$ cat src/rtl/control_pipeline_pkg.sv
// Shared types and constants for the control pipeline: stage-register layouts,
// forward-select encodings and the forwarding comparator.
package control_pipeline_pkg;

   localparam logic [1:0] FWD_RF  = 2'b00;
   localparam logic [1:0] FWD_MEM = 2'b01;
   localparam logic [1:0] FWD_WB  = 2'b10;

   // x17 (a7) carries the ecall service number
   localparam logic [4:0] REG_A7 = 5'd17;

   typedef struct packed {
      logic       is_jal;
      logic       is_jalr;
      logic       branch;
      logic       mem_read;
      logic       mem_to_reg;
      logic       mem_write;
      logic       alu_src;
      logic       write_enable;
      logic       pc_to_reg;
      logic       is_ecall;
      logic [4:0] rd;
      logic [4:0] rs1;
      logic [4:0] rs2;
      logic       halt;
   } idex_t;

   typedef struct packed {
      logic       mem_read;
      logic       mem_write;
      logic       mem_to_reg;
      logic       write_enable;
      logic       pc_to_reg;
      logic [4:0] rd;
      logic       halt;
   } exmem_t;

   typedef struct packed {
      logic       mem_to_reg;
      logic       write_enable;
      logic       pc_to_reg;
      logic [4:0] rd;
      logic       halt;
   } memwb_t;

   function automatic logic [1:0] fwd_sel(input logic mem_we, input logic [4:0] mem_rd,
                                          input logic wb_we, input logic [4:0] wb_rd,
                                          input logic [4:0] rs);
      if (mem_we && mem_rd != 5'd0 && mem_rd == rs) return FWD_MEM;
      if (wb_we && wb_rd != 5'd0 && wb_rd == rs) return FWD_WB;
      return FWD_RF;
   endfunction

endpackage

$ cat src/rtl/control_pipeline_ctrl_stage_reg.sv
// One pipeline stage register for control bits: async clear, and a
// synchronous bubble input that loads all-zero instead of the next bundle.
module ctrl_stage_reg #(
   parameter int DATA_W = 8
) (
   input  logic              clk,
   input  logic              reset,
   input  logic              bubble_i,
   input  logic [DATA_W-1:0] d_i,
   output logic [DATA_W-1:0] q_o
);

   logic [DATA_W-1:0] data_q;

   always_ff @(posedge clk or posedge reset) begin
      if (reset) data_q <= '0;
      else if (bubble_i) data_q <= '0;
      else data_q <= d_i;
   end

   assign q_o = data_q;

endmodule

$ cat src/rtl/control_pipeline.sv
// Control-only ID/EX, EX/MEM, MEM/WB pipeline with load-use and ecall hazard
// detection, redirect flush, EX operand forwarding and a sticky halt flag.
module control_pipeline
   import control_pipeline_pkg::*;
(
   input  logic       clk,
   input  logic       reset,
   input  logic       id_valid,
   input  logic [4:0] id_rs1,
   input  logic [4:0] id_rs2,
   input  logic [4:0] id_rd,
   input  logic       id_use_rs1,
   input  logic       id_use_rs2,
   input  logic       id_is_jal,
   input  logic       id_is_jalr,
   input  logic       id_branch,
   input  logic       id_mem_read,
   input  logic       id_mem_to_reg,
   input  logic       id_mem_write,
   input  logic       id_alu_src,
   input  logic       id_write_enable,
   input  logic       id_pc_to_reg,
   input  logic       id_is_ecall,
   input  logic       id_ecall_halt,
   input  logic       ex_redirect,
   output logic       if_id_write,
   output logic       flush_if_id,
   output logic       ex_is_jal,
   output logic       ex_is_jalr,
   output logic       ex_branch,
   output logic       ex_mem_read,
   output logic       ex_mem_to_reg,
   output logic       ex_mem_write,
   output logic       ex_alu_src,
   output logic       ex_write_enable,
   output logic       ex_pc_to_reg,
   output logic       ex_is_ecall,
   output logic [4:0] ex_rd,
   output logic [4:0] ex_rs1,
   output logic [4:0] ex_rs2,
   output logic       mem_mem_read,
   output logic       mem_mem_write,
   output logic       mem_mem_to_reg,
   output logic       mem_write_enable,
   output logic       mem_pc_to_reg,
   output logic [4:0] mem_rd,
   output logic       wb_mem_to_reg,
   output logic       wb_write_enable,
   output logic       wb_pc_to_reg,
   output logic [4:0] wb_rd,
   output logic [1:0] forward_a,
   output logic [1:0] forward_b,
   output logic       is_halted
);

   idex_t  idex_d, idex_q;
   exmem_t exmem_d, exmem_q;
   memwb_t memwb_d, memwb_q;
   logic   halt_pend_q, halted_q;
   logic   load_use, ecall_stall, stall, idex_bubble;

   always_comb begin
      load_use = idex_q.mem_read && idex_q.rd != 5'd0 &&
                 ((id_use_rs1 && id_rs1 == idex_q.rd) || (id_use_rs2 && id_rs2 == idex_q.rd));
      // ecall reads a7 in ID, so any in-flight write to x17 must retire first
      ecall_stall = id_is_ecall &&
                    ((idex_q.write_enable && idex_q.rd == REG_A7) ||
                     (exmem_q.write_enable && exmem_q.rd == REG_A7));
      stall       = (load_use || ecall_stall) && id_valid && !ex_redirect;
      idex_bubble = stall || ex_redirect || !id_valid || halt_pend_q;
   end

   assign if_id_write = !(stall || halt_pend_q);
   assign flush_if_id = ex_redirect;

   always_comb begin
      idex_d = '{is_jal: id_is_jal, is_jalr: id_is_jalr, branch: id_branch,
                 mem_read: id_mem_read, mem_to_reg: id_mem_to_reg, mem_write: id_mem_write,
                 alu_src: id_alu_src, write_enable: id_write_enable, pc_to_reg: id_pc_to_reg,
                 is_ecall: id_is_ecall, rd: id_rd, rs1: id_rs1, rs2: id_rs2,
                 halt: id_is_ecall && id_ecall_halt};
      exmem_d = '{mem_read: idex_q.mem_read, mem_write: idex_q.mem_write,
                  mem_to_reg: idex_q.mem_to_reg, write_enable: idex_q.write_enable,
                  pc_to_reg: idex_q.pc_to_reg, rd: idex_q.rd, halt: idex_q.halt};
      memwb_d = '{mem_to_reg: exmem_q.mem_to_reg, write_enable: exmem_q.write_enable,
                  pc_to_reg: exmem_q.pc_to_reg, rd: exmem_q.rd, halt: exmem_q.halt};
   end

   ctrl_stage_reg #(.DATA_W($bits(idex_t))) u_id_ex (
      .clk(clk), .reset(reset), .bubble_i(idex_bubble), .d_i(idex_d), .q_o(idex_q));
   ctrl_stage_reg #(.DATA_W($bits(exmem_t))) u_ex_mem (
      .clk(clk), .reset(reset), .bubble_i(1'b0), .d_i(exmem_d), .q_o(exmem_q));
   ctrl_stage_reg #(.DATA_W($bits(memwb_t))) u_mem_wb (
      .clk(clk), .reset(reset), .bubble_i(1'b0), .d_i(memwb_d), .q_o(memwb_q));

   // Once a halting ecall is in EX nothing younger may enter; it drains to WB
   always_ff @(posedge clk or posedge reset) begin
      if (reset) begin
         halt_pend_q <= 1'b0;
         halted_q    <= 1'b0;
      end else begin
         if (!idex_bubble && idex_d.halt) halt_pend_q <= 1'b1;
         if (memwb_q.halt) halted_q <= 1'b1;
      end
   end

   assign is_halted = halted_q;

   assign forward_a = fwd_sel(exmem_q.write_enable, exmem_q.rd,
                              memwb_q.write_enable, memwb_q.rd, idex_q.rs1);
   assign forward_b = fwd_sel(exmem_q.write_enable, exmem_q.rd,
                              memwb_q.write_enable, memwb_q.rd, idex_q.rs2);

   assign ex_is_jal       = idex_q.is_jal;
   assign ex_is_jalr      = idex_q.is_jalr;
   assign ex_branch       = idex_q.branch;
   assign ex_mem_read     = idex_q.mem_read;
   assign ex_mem_to_reg   = idex_q.mem_to_reg;
   assign ex_mem_write    = idex_q.mem_write;
   assign ex_alu_src      = idex_q.alu_src;
   assign ex_write_enable = idex_q.write_enable;
   assign ex_pc_to_reg    = idex_q.pc_to_reg;
   assign ex_is_ecall     = idex_q.is_ecall;
   assign ex_rd           = idex_q.rd;
   assign ex_rs1          = idex_q.rs1;
   assign ex_rs2          = idex_q.rs2;

   assign mem_mem_read     = exmem_q.mem_read;
   assign mem_mem_write    = exmem_q.mem_write;
   assign mem_mem_to_reg   = exmem_q.mem_to_reg;
   assign mem_write_enable = exmem_q.write_enable;
   assign mem_pc_to_reg    = exmem_q.pc_to_reg;
   assign mem_rd           = exmem_q.rd;

   assign wb_mem_to_reg   = memwb_q.mem_to_reg;
   assign wb_write_enable = memwb_q.write_enable;
   assign wb_pc_to_reg    = memwb_q.pc_to_reg;
   assign wb_rd           = memwb_q.rd;

endmodule

$ cat config.mk
export PLATFORM = ihp-sg13g2
export DESIGN_NAME = control_pipeline
export DESIGN_NICKNAME = d
export VERILOG_FILES = /design/src/rtl/control_pipeline_pkg.sv /design/src/rtl/control_pipeline_ctrl_stage_reg.sv /design/src/rtl/control_pipeline.sv
export SDC_FILE = /design/constraint.sdc
export NUM_CORES = 1
export LEC_CHECK = 0
export BUFFER_PORTS_ARGS = -buffer_cell sg13g2_buf_2
export CAP_MARGIN = 10
export CORE_MARGIN = 25
export CORE_UTILIZATION = 54
export DETAILED_ROUTE_END_ITERATION = 12
export PLACE_DENSITY = 0.86
export SYNTH_ARGS = -nofsm -noshare
export SYNTH_HDL_FRONTEND = slang
export SYNTH_SLANG_ARGS = --single-unit
$ cat constraint.sdc
create_clock -name clk -period 2.2 [get_ports clk]
set_clock_uncertainty 0.2 [all_clocks]
set_input_delay 0.22 -clock clk [delete_from_list [all_inputs] [get_ports clk]]
set_output_delay 0.22 -clock clk [all_outputs]
set_load 0.01 [all_outputs]
==> results.json, run 1 <==
{
  "synthCells": 195,
  "synth_comb_area_leader": "simple AND/OR/NAND/NOR gates",
  "synthMuxAreaShare_pct": 0,
  "p_int_uw": 1370,
  "cts-root-buf": "buf_4",
  "p_switching_uw": 196,
  "viasPerCell": 5.16,
  "r2r_setup_slack_ps": 540,
  "tritoncts": "done",
  "synth-xor-area-share_pct": 11.4,
  "postSynthAreaPerCell_um2": 19.5,
  "path_clk_slew_ps": 40,
  "ctsHtreeMaxLevel": 3,
  "cp_max_fo": 7,
  "grt_max_degree": 9,
  "pre_cts_slack_ps": 529,
  "period_needed_ps": 2070,
  "hold_viol": 0,
  "placeableCoreArea_um2": 6630,
  "antenna_found_initial": 0,
  "initial_utilization_pct": 57.5,
  "fillers": 264,
  "drv_fanout": 0,
  "die_h_um": 134,
  "grt_overflow": 0,
  "cp-end-kind": "output pin",
  "yosys.area.top_type": "dfrbpq_1",
  "dieArea_um2": 18000,
  "swShare_pct": 12.5,
  "whs_path_depth": 0,
  "dp_hpwl_um": 6240,
  "cap_viol_max_count": 0,
  "clk_latency_ps": 220,
  "fmax_mhz": 483,
  "whs_ps": 3.92,
  "drc": 0,
  "setup-tns-final_ps": 0,
  "worst_r2r_path_depth": 6,
  "port_buffers": 81,
  "finalMaxSlewViolations": 0,
  "comb_power_share_pct": 4.9,
  "clock_sinks": 48,
  "start_kind": "input pin",
  "drt_iter0_drc": 130,
  "syn_nets": 227,
  "tapCellCount": 0,
  "ys_seq_area_share_pct": 61.7,
  "relSlewSlack_pct": 85.1,
  "wl_um": 7960,
  "cts_max_path_buffers": 2,
  "synth.area.top_cells": "dfrbpq_1 62%, xor2_1 8.4%, nor3_1 6.4%",
  "drt_pre_antenna_iters": 4,
  "area_delta_synth_final_pct": 29.2,
  "required_ps": 1780,
  "status": "completed",
  "grt_pass1_wl_um": 11700,
  "grt_util_all_layers_pct": 6.31,
  "io_pins": 82,
  "synth_simple_gate_area_share_pct": 13.7,
  "path_class": "input pin to output pin",
  "rows": 21,
  "holdCritPathClass": "register to register",
  "synth_top_area_share_pct": 61.7,
  "antenna_cells": 0,
  "synth_compound_area_share_pct": 1.62,
  "vdd_drop_max_v": 0.00278,
  "setup_ws_ps": 130,
  "yosys_warnings": 1,
  "nNetsFinal": 328,
  "setup_viol": 0,
  "vias": 1518,
  "rsz0062_at_grt": "false",
  "tightestPinTransition_ps": 373,
  "cts_made_buffers": 9,
  "ant_nets": 0,
  "drive_above_1_share_pct": 31.3,
  "finalCritPeriodShare_pct": 94.1,
  "dpl.cell_count": 257,
  "gp_congestion": 0.540,
  "utilization_pct": 74.3,
  "route.detailed.wl_per_inst_um": 27.1,
  "p_leak_uw": 0.149,
  "yosysUniqueCellTypes": 22,
  "worstPathArrival_ps": 1650,
  "die_width_um": 134,
  "synth_seq_cells": 48,
  "powerDensity_nw_per_um2": 318,
  "p_seq_share_pct": 74.9,
  "finalNonFillerCells": 294,
  "grt_pass1_vias": 1554,
  "power.share.clock_pct": 20.2,
  "synthesis.area_um2": 3810
}
==> layout by cell type, fill, tap and decap left out <==
cell type / synthesis / final
buf_2: 0 / 81
dfrbpq_1: 48 / 48
dlygate4sd3_1: 0 / 28
nor3_1: 27 / 27
inv_1: 27 / 27
xor2_1: 22 / 22
buf_1: 28 / 12
buf_4: 0 / 9
xnor2_1: 8 / 8
nor4_1: 7 / 7
nand3_1: 4 / 4
o21ai_1: 4 / 4
or2_1: 3 / 3
or4_1: 3 / 3
and2_1: 2 / 2
nand2b_1: 2 / 2
nor2b_1: 1 / 1
nor4_2: 1 / 1
a22oi_1: 1 / 1
a21oi_2: 1 / 1
nand2_1: 1 / 1
nand4_1: 1 / 1
nor2_1: 1 / 1
==> worst max-delay path: stages <==
cell           delay, ps
dlygate4sd3_1        360
buf_2                 90
xor2_1               100
nor4_1               220
a22oi_1              100
o21ai_1              330
a21oi_2              130
buf_2                110
==> Yosys cell counts <==
cell type	n
nand3_1	4
or2_1	3
a21oi_2	1
a22oi_1	1
nand2b_1	2
xor2_1	22
nor4_1	7
or4_1	3
buf_8	2
nor4_2	1
nor2b_1	1
xnor2_1	8
dfrbpq_1	48
buf_16	1
nand2_1	1
o21ai_1	4
nor3_1	27
nor2_1	1
nand4_1	1
inv_1	27
buf_1	28
and2_1	2
==> through the flow <==
stage	total power (µW)	area [µm²]
after floorplan	1210	3810
after CTS	1570	4930
after global placement	1230	4340
after detailed placement	1240	4340
final	1570	4930
after global routing	1610	4930
==> worst paths after layout <==
path,start,to
worst max-delay path,id_rs1[2],if_id_write
min in group asynchronous,reset,u_mem_wb.q_o[6]$_DFF_PP0_
worst min-delay path,u_id_ex.q_o[21]$_DFF_PP0_,u_ex_mem.q_o[8]$_DFF_PP0_
worst min register to register,u_id_ex.q_o[21]$_DFF_PP0_,u_ex_mem.q_o[8]$_DFF_PP0_
worst max register to register,u_id_ex.q_o[12]$_DFF_PP0_,u_id_ex.q_o[17]$_DFF_PP0_
max in group asynchronous,reset,u_id_ex.q_o[7]$_DFF_PP0_
==> cells by family (layout without fill, tap and decap cells) <==
family | count (synthesis) | in the layout
compound gates | 6 | 6
simple gates | 53 | 53
buf+inv | 58 | 157
xor+xnor | 30 | 30
flops | 48 | 48
==> power by group through the flow <==
stage / sequential [µW] / clock, µW / combinational (µW)
6_report: 1170 / 317 / 76.2
4_1_cts: 1170 / 325 / 75.3
3_3_place_gp: 1190 / 0 / 45.1
3_5_place_dp: 1190 / 0 / 46.7
2_1_floorplan: 1190 / 0 / 19.4
5_1_grt: 1170 / 361 / 82.2
==> per-layer routing <==
layer   up-vias  track usage (%)  wire length (µm)
Metal1      844                -                 -
Metal2      655             17.2              4570
Metal3       19             8.97              3310
Metal4        0                0                71
Metal5        -                0                 0
==> layout make-up <==
cell class	instances	area, µm²	area share, %
clock buffer	9	131	2.65
inverter	27	147	2.98
multi-input combinational	89	1020	20.7
sequential	48	2350	47.7
timing repair buffer	121	1280	26.0
==> sequential cells by signal, summed over array words and instances (netlist names) <==
signal	count
halt_pend_q	1
is_halted	1
u_ex_mem.q_o	11
u_id_ex.q_o	26
u_mem_wb.q_o	9
==> what timing repair did <==
item	CTS	global route
setup buffers	0	0
hold buffers	28	0
resized for setup	0	0
endpoints found under the hold margin	29	0
(Power assumes the default switching activity.)
==> inputs of run 2 (changes only) <==
--- a/config.mk
+++ b/config.mk
@@ -5,12 +5,14 @@
 export SDC_FILE = /design/constraint.sdc
 export NUM_CORES = 1
 export LEC_CHECK = 0
+export ABC_AREA = 1
 export BUFFER_PORTS_ARGS = -buffer_cell sg13g2_buf_2
 export CAP_MARGIN = 10
 export CORE_MARGIN = 25
-export CORE_UTILIZATION = 54
+export CORE_UTILIZATION = 55
+export CTS_BUF_LIST = sg13g2_buf_8
 export DETAILED_ROUTE_END_ITERATION = 12
-export PLACE_DENSITY = 0.86
+export PLACE_DENSITY = 0.87
 export SYNTH_ARGS = -nofsm -noshare
 export SYNTH_HDL_FRONTEND = slang
 export SYNTH_SLANG_ARGS = --single-unit
==> run 2 against run 1 <==
- wire length is 1.8% lower
- global-route usage is 0.16 points lower
- largest power group unchanged
- highest routed layer unchanged
- synthesized area is 1.5% higher
- hold slack better by 0.52 ps
- worst setup slack better by 330 ps
- register-to-register slack better by 110 ps
- critical path type is now input pin to register
- synthesized cell count is 1.5% lower
- fmax is 19% higher
==> results.json, run 2 <==
{
  "whs_ps": 4.44,
  "vias": 1427,
  "ant_nets": 0,
  "synth_comb_area_leader": "simple AND/OR/NAND/NOR gates",
  "p_seq_share_pct": 67.6,
  "rsz0062_at_grt": "false",
  "die_width_um": 134,
  "wl_um": 7810,
  "p_int_uw": 1520,
  "drt_pre_antenna_iters": 4,
  "synth-xor-area-share_pct": 9.76,
  "grt_overflow": 0,
  "path_clk_slew_ps": 30,
  "p_leak_uw": 0.152,
  "yosys_warnings": 1,
  "holdCritPathClass": "register to register",
  "cp_max_fo": 8,
  "status": "completed",
  "placedInstanceArea_um2": 4380,
  "largest_reg_flops": 26,
  "synthMuxAreaShare_pct": 0,
  "fin_area_um2": 4790,
  "worstPathArrival_ps": 1580,
  "finalMaxSlewViolations": 0,
  "setup_ws_ps": 459,
  "cts_max_path_buffers": 2,
  "grt_pass1_wl_um": 11200,
  "power.share.clock_pct": 28.5,
  "p_switching_uw": 222,
  "final_cell_mix": "81 x buf_2, 48 x dfrbpq_1, 16 x xnor2_1, 16 x nor2b_2, 15 x nand2_1",
  "viasPerCell": 5.19,
  "grt_util_all_layers_pct": 6.14,
  "clk_latency_ps": 170,
  "cp-end-kind": "register",
  "io_pins": 82,
  "setup_viol": 0,
  "cts_made_buffers": 9,
  "drc": 0,
  "path_class": "input pin to register",
  "drv_fanout": 0,
  "drive_above_1_share_pct": 44.4,
  "gp_congestion": 0.555,
  "multi_input_area_um2": 1160,
  "fillers": 279,
  "synthesis.area_um2": 3870,
  "antenna_found_initial": 0,
  "cap_viol_max_count": 0,
  "nNetsFinal": 309,
  "required_ps": 2040,
  "setup-tns-final_ps": 0,
  "synth.area.top_cells": "dfrbpq_1 61%, xnor2_1 6.0%, nor2b_2 5.3%",
  "powerDensity_nw_per_um2": 364,
  "yosysUniqueCellTypes": 24,
  "grt_pass1_vias": 1417,
  "port_buffers": 81,
  "tightestPinTransition_ps": 317,
  "synth_simple_gate_area_share_pct": 19.2,
  "layout_commonest_cell": "buf_2",
  "regArea_um2": 2350,
  "route.detailed.wl_per_inst_um": 28.4,
  "start_kind": "input pin",
  "vdd_drop_max_v": 0.00195,
  "synth_common_cells": "48 x dfrbpq_1, 26 x buf_1, 16 x nor2b_2, 16 x xnor2_1, 15 x nand2_1",
  "ys_seq_area_share_pct": 60.8,
  "dp_hpwl_um": 6060,
  "tapCellCount": 0,
  "finalCritPeriodShare_pct": 79.1,
  "drt_iter0_drc": 62,
  "initial_utilization_pct": 58.7,
  "synth_seq_cells": 48,
  "syn_nets": 224,
  "dieArea_um2": 17900,
  "hold_viol": 0,
  "synth_compound_area_share_pct": 0.938,
  "antenna_cells": 0,
  "area_delta_synth_final_pct": 23.8,
  "rows": 21,
  "period_needed_ps": 1740,
  "postSynthAreaPerCell_um2": 20.1,
  "clock_sinks": 48,
  "synth_top_area_share_pct": 60.8,
  "grt_max_degree": 9,
  "ctsHtreeMaxLevel": 3,
  "tritoncts": "done",
  "fmax_mhz": 574,
  "cts-root-buf": "buf_8",
  "relSlewSlack_pct": 87.4,
  "placeableCoreArea_um2": 6590,
  "swShare_pct": 12.8,
  "synth.most_common_cell": "dfrbpq_1",
  "die_h_um": 134,
  "p_total_uw": 1740,
  "yosys.area.top_type": "dfrbpq_1",
  "synthCells": 192,
  "comb_power_share_pct": 3.9,
  "synthFlopType": "dfrbpq_1",
  "pre_cts_slack_ps": 635
}
-- run 2: repair_timing --
item	CTS	global route
gates resized for setup	0	0
setup endpoints to repair	0	0
setup buffers	0	0
hold endpoints to repair	3	9
hold buffers	3	9
-- run 2: cells by family (layout without fill, tap and decap cells) --
kind of cell | count (synthesis) | in the layout
buffers and inverters | 40 | 123
flip-flops | 48 | 48
AO/OA/AOI/OAI | 4 | 4
XOR/XNOR | 26 | 26
AND/OR/NAND/NOR | 74 | 74
-- run 2: final timing paths --
kind | cells after the start | end | startpoint | slack (ps)
setup / recovery | 12 | u_id_ex.q_o[20]$_DFF_PP0_ | id_rs1[1] | 460
hold / removal | 0 | u_ex_mem.q_o[6]$_DFF_PP0_ | u_id_ex.q_o[17]$_DFF_PP0_ | 4
setup reg to reg | 8 | u_id_ex.q_o[20]$_DFF_PP0_ | u_id_ex.q_o[11]$_DFF_PP0_ | 650
hold reg to reg | 0 | u_ex_mem.q_o[6]$_DFF_PP0_ | u_id_ex.q_o[17]$_DFF_PP0_ | 4
max in group asynchronous | 4 | u_mem_wb.q_o[1]$_DFF_PP0_ | reset | 1110
min in group asynchronous | 2 | u_id_ex.q_o[17]$_DFF_PP0_ | reset | 160
-- run 2: cell type report --
class                   count  share of cell area, %
flip-flops and latches     48                   49.1
multi-input cells         104                   24.1
repair buffers            103                   20.9
clock buffers               9                   4.43
inverters                  11                   1.40
-- run 2: power groups by stage --
stage | combinational [µW] | sequential (µW) | clock, µW
after floorplan | 29.1 | 1190 | 0
final | 68.0 | 1180 | 497
after detailed placement | 56.6 | 1190 | 0
after CTS | 57.8 | 1180 | 505
after global placement | 55.5 | 1190 | 0
after global routing | 73.6 | 1180 | 540
-- run 2: stage by stage --
stage	cells	utilization (%)
global route	275	72.7
detailed placement	254	66.5
global placement	254	66.5
CTS	266	70.4
floorplan	192	-
finish	275	72.7
-- run 2: metal layers --
metal   track usage [%]  routed length (µm)  vias up
Metal1                -                   -      783
Metal2             17.0                4480      622
Metal3             8.57                3200       22
Metal4                0                 136        0
Metal5                0                   0        -
-- run 2: worst max-delay path, stage by stage --
cell and delay, ps:
dlygate4sd3_1 360, buf_2 90, inv_2 40, nand2_1 50, nand2_1 50, nor2b_1 30, nand3_1 50, nand2_2 50
nand2_2 30, nand4_1 270, buf_1 270, nor2b_2 80
==> inputs of run 3 (changes only) <==
--- a/config.mk
+++ b/config.mk
@@ -9,10 +9,10 @@
 export BUFFER_PORTS_ARGS = -buffer_cell sg13g2_buf_2
 export CAP_MARGIN = 10
 export CORE_MARGIN = 25
-export CORE_UTILIZATION = 55
+export CORE_UTILIZATION = 52
 export CTS_BUF_LIST = sg13g2_buf_8
 export DETAILED_ROUTE_END_ITERATION = 12
-export PLACE_DENSITY = 0.87
+export PLACE_DENSITY = 0.83
 export SYNTH_ARGS = -nofsm -noshare
 export SYNTH_HDL_FRONTEND = slang
 export SYNTH_SLANG_ARGS = --single-unit
==> constraint.sdc (replaced) <==
create_clock -name clk -period 1.7 [get_ports clk]
set_clock_uncertainty 0.2 [all_clocks]
set_input_delay 0.17 -clock clk [delete_from_list [all_inputs] [get_ports clk]]
set_output_delay 0.17 -clock clk [all_outputs]
set_load 0.01 [all_outputs]
==> run 3 against run 2 <==
- sequential cell count is the same
- clock power grew 31%
- total power is 31% higher
- design area increased by 5.8%
- critical path depth decreased by 1
- register-to-register slack worse by 370 ps
- non-clock buffer count rose by 17
- first-iteration DRC count increased by 69%
- die area increased by 3.6%
- wire length shrank 4.2%
- core utilization decreased by 1.3 points
- critical path type is now input pin to output pin
- critical endpoint is now if_id_write
- highest routed layer unchanged
==> results.json, run 3 (synthesized netlist as in run 2, its figures left out) <==
{
  "status": "completed",
  "area_delta_synth_final_pct": 31.1,
  "r2r_setup_slack_ps": 280,
  "ctsHtreeMaxLevel": 3,
  "finalMaxSlewViolations": 0,
  "port_buffers": 81,
  "holdCritPathClass": "register to register",
  "period_needed_ps": 1620,
  "wl_um": 7480,
  "power.share.clock_pct": 28.4,
  "drc": 0,
  "fillers": 299,
  "tritoncts": "done",
  "worst_r2r_path_depth": 11,
  "viasPerCell": 5.05,
  "cts_made_buffers": 9,
  "vias": 1474,
  "cp_max_fo": 2,
  "postCtsSetupRepairBufs": 0,
  "gp_congestion": 0.505,
  "setup-tns-final_ps": 0,
  "required_ps": 1330,
  "regArea_um2": 2350,
  "worstReg2RegStart": "u_id_ex.q_o[12]$_DFF_PP0_",
  "route.detailed.wl_per_inst_um": 25.6,
  "rsz0062_at_grt": "false",
  "tapCellCount": 0,
  "grt_overflow": 0,
  "dieArea_um2": 18600,
  "die_width_um": 136,
  "io_pins": 82,
  "largest_reg_flops": 26,
  "drt_iter0_drc": 105,
  "drive_above_1_share_pct": 42.8,
  "cts-root-buf": "buf_8",
  "path_clk_slew_ps": 30,
  "tightestPinTransition_ps": 231,
  "drt_pre_antenna_iters": 4,
  "whs_ps": 1.63,
  "setup_viol": 0,
  "start_kind": "input pin",
  "placeableCoreArea_um2": 7110,
  "hold_viol": 0,
  "worstPathArrival_ps": 1250,
  "p_int_uw": 1990,
  "cts_max_path_buffers": 2,
  "dp_hpwl_um": 5900,
  "rows": 22,
  "die_h_um": 136,
  "crit_path_end": "if_id_write",
  "vdd_drop_max_v": 0.00186,
  "cap_viol_max_count": 0,
  "p_switching_uw": 298,
  "antenna_found_initial": 0,
  "finalCritPeriodShare_pct": 95.2,
  "initial_utilization_pct": 54.4,
  "powerDensity_nw_per_um2": 451,
  "clock_sinks": 48,
  "antenna_cells": 0,
  "utilization_pct": 71.3,
  "nNetsFinal": 326,
  "drv_fanout": 0,
  "crit_start": "id_rs2[1]",
  "relSlewSlack_pct": 90.8,
  "timing.rr.end": "u_id_ex.q_o[24]$_DFF_PP0_",
  "fmax_mhz": 618,
  "swShare_pct": 13.0,
  "final_cell_mix": "83 x buf_2, 48 x dfrbpq_1, 27 x dlygate4sd3_1",
  "layout_commonest_cell": "buf_2",
  "p_seq_share_pct": 66.7,
  "clk_latency_ps": 170,
  "grt_pass1_wl_um": 11200,
  "grt_max_degree": 9,
  "multi_input_area_um2": 1160,
  "grt_pass1_vias": 1626,
  "grt_util_all_layers_pct": 5.69,
  "cp-end-kind": "output pin",
  "p_leak_uw": 0.174,
  "comb_power_share_pct": 4.9,
  "path_class": "input pin to output pin",
  "ant_nets": 0
}
[run 3: cell types whose count changed in the layout (fill, tap and decap cells not counted)]
| cell | change |
|---|---|
| buf_1 | -1 |
| buf_2 | +2 |
| buf_8 | +1 |
| dlygate4sd3_1 | +15 |
[run 3: power groups by stage]
| stage | Sequential [µW] | Combinational, µW | Clock (µW) |
|---|---|---|---|
| finish | 1530 | 111 | 650 |
| global route | 1520 | 119 | 707 |
| CTS | 1520 | 111 | 663 |
| detailed placement | 1540 | 73.9 | 0 |
| global placement | 1540 | 72.9 | 0 |
| floorplan | 1540 | 37.6 | 0 |
[run 3: how the worst min path moves through the flow]
stage	cells after the start	to	slack [ps]	start
CTS	0	u_mem_wb.q_o[0]$_DFF_PP0_	2	u_ex_mem.q_o[0]$_DFF_PP0_
detailed placement	0	u_ex_mem.q_o[0]$_DFF_PP0_	-20	u_id_ex.q_o[0]$_DFF_PP0_
global placement	0	u_ex_mem.q_o[0]$_DFF_PP0_	-20	u_id_ex.q_o[0]$_DFF_PP0_
global route	0	u_mem_wb.q_o[0]$_DFF_PP0_	10	u_ex_mem.q_o[0]$_DFF_PP0_
finish	0	u_mem_wb.q_o[0]$_DFF_PP0_	2	u_ex_mem.q_o[0]$_DFF_PP0_
floorplan	0	u_ex_mem.q_o[0]$_DFF_PP0_	-20	u_id_ex.q_o[0]$_DFF_PP0_
[run 3: through the flow]
step | area (µm²) | setup WS (ps) | total power, µW | cells
floorplan | 3870 | 283 | 1580 | 192
global placement | 4420 | 345 | 1610 | 256
detailed placement | 4420 | 302 | 1610 | 256
CTS | 5070 | 103 | 2300 | 292
global route | 5070 | 3.42 | 2350 | 292
finish | 5070 | 82.3 | 2290 | 292
[run 3: layout make-up]
| type | count | share of cell area, % |
|---|---|---|
| Sequential cell | 48 | 46.4 |
| Timing Repair Buffer | 120 | 25.3 |
| Multi-Input combinational cell | 104 | 22.8 |
| Clock buffer | 9 | 4.19 |
| Inverter | 11 | 1.32 |
[run 3: critical path, stage by stage]
cell and delay, ps:
dlygate4sd3_1 360, buf_2 90, a21oi_1 130, nand2_2 70, nor2_2 60, nand2_2 50, nand2_2 40, nand2_2 50
nand2_1 60, a21oi_1 70, buf_2 100
[run 3: routing by layer]
layer,wire [µm],track usage [%]
Metal2,3960,14.3
Metal3,3350,9.09
Metal4,166,0
Metal5,0,0
[run 3: what timing repair did]
| item | CTS | global route |
|---|---|---|
| gates resized for setup | 0 | 0 |
| endpoints found under the hold margin | 28 | 0 |
| hold buffers | 27 | 0 |
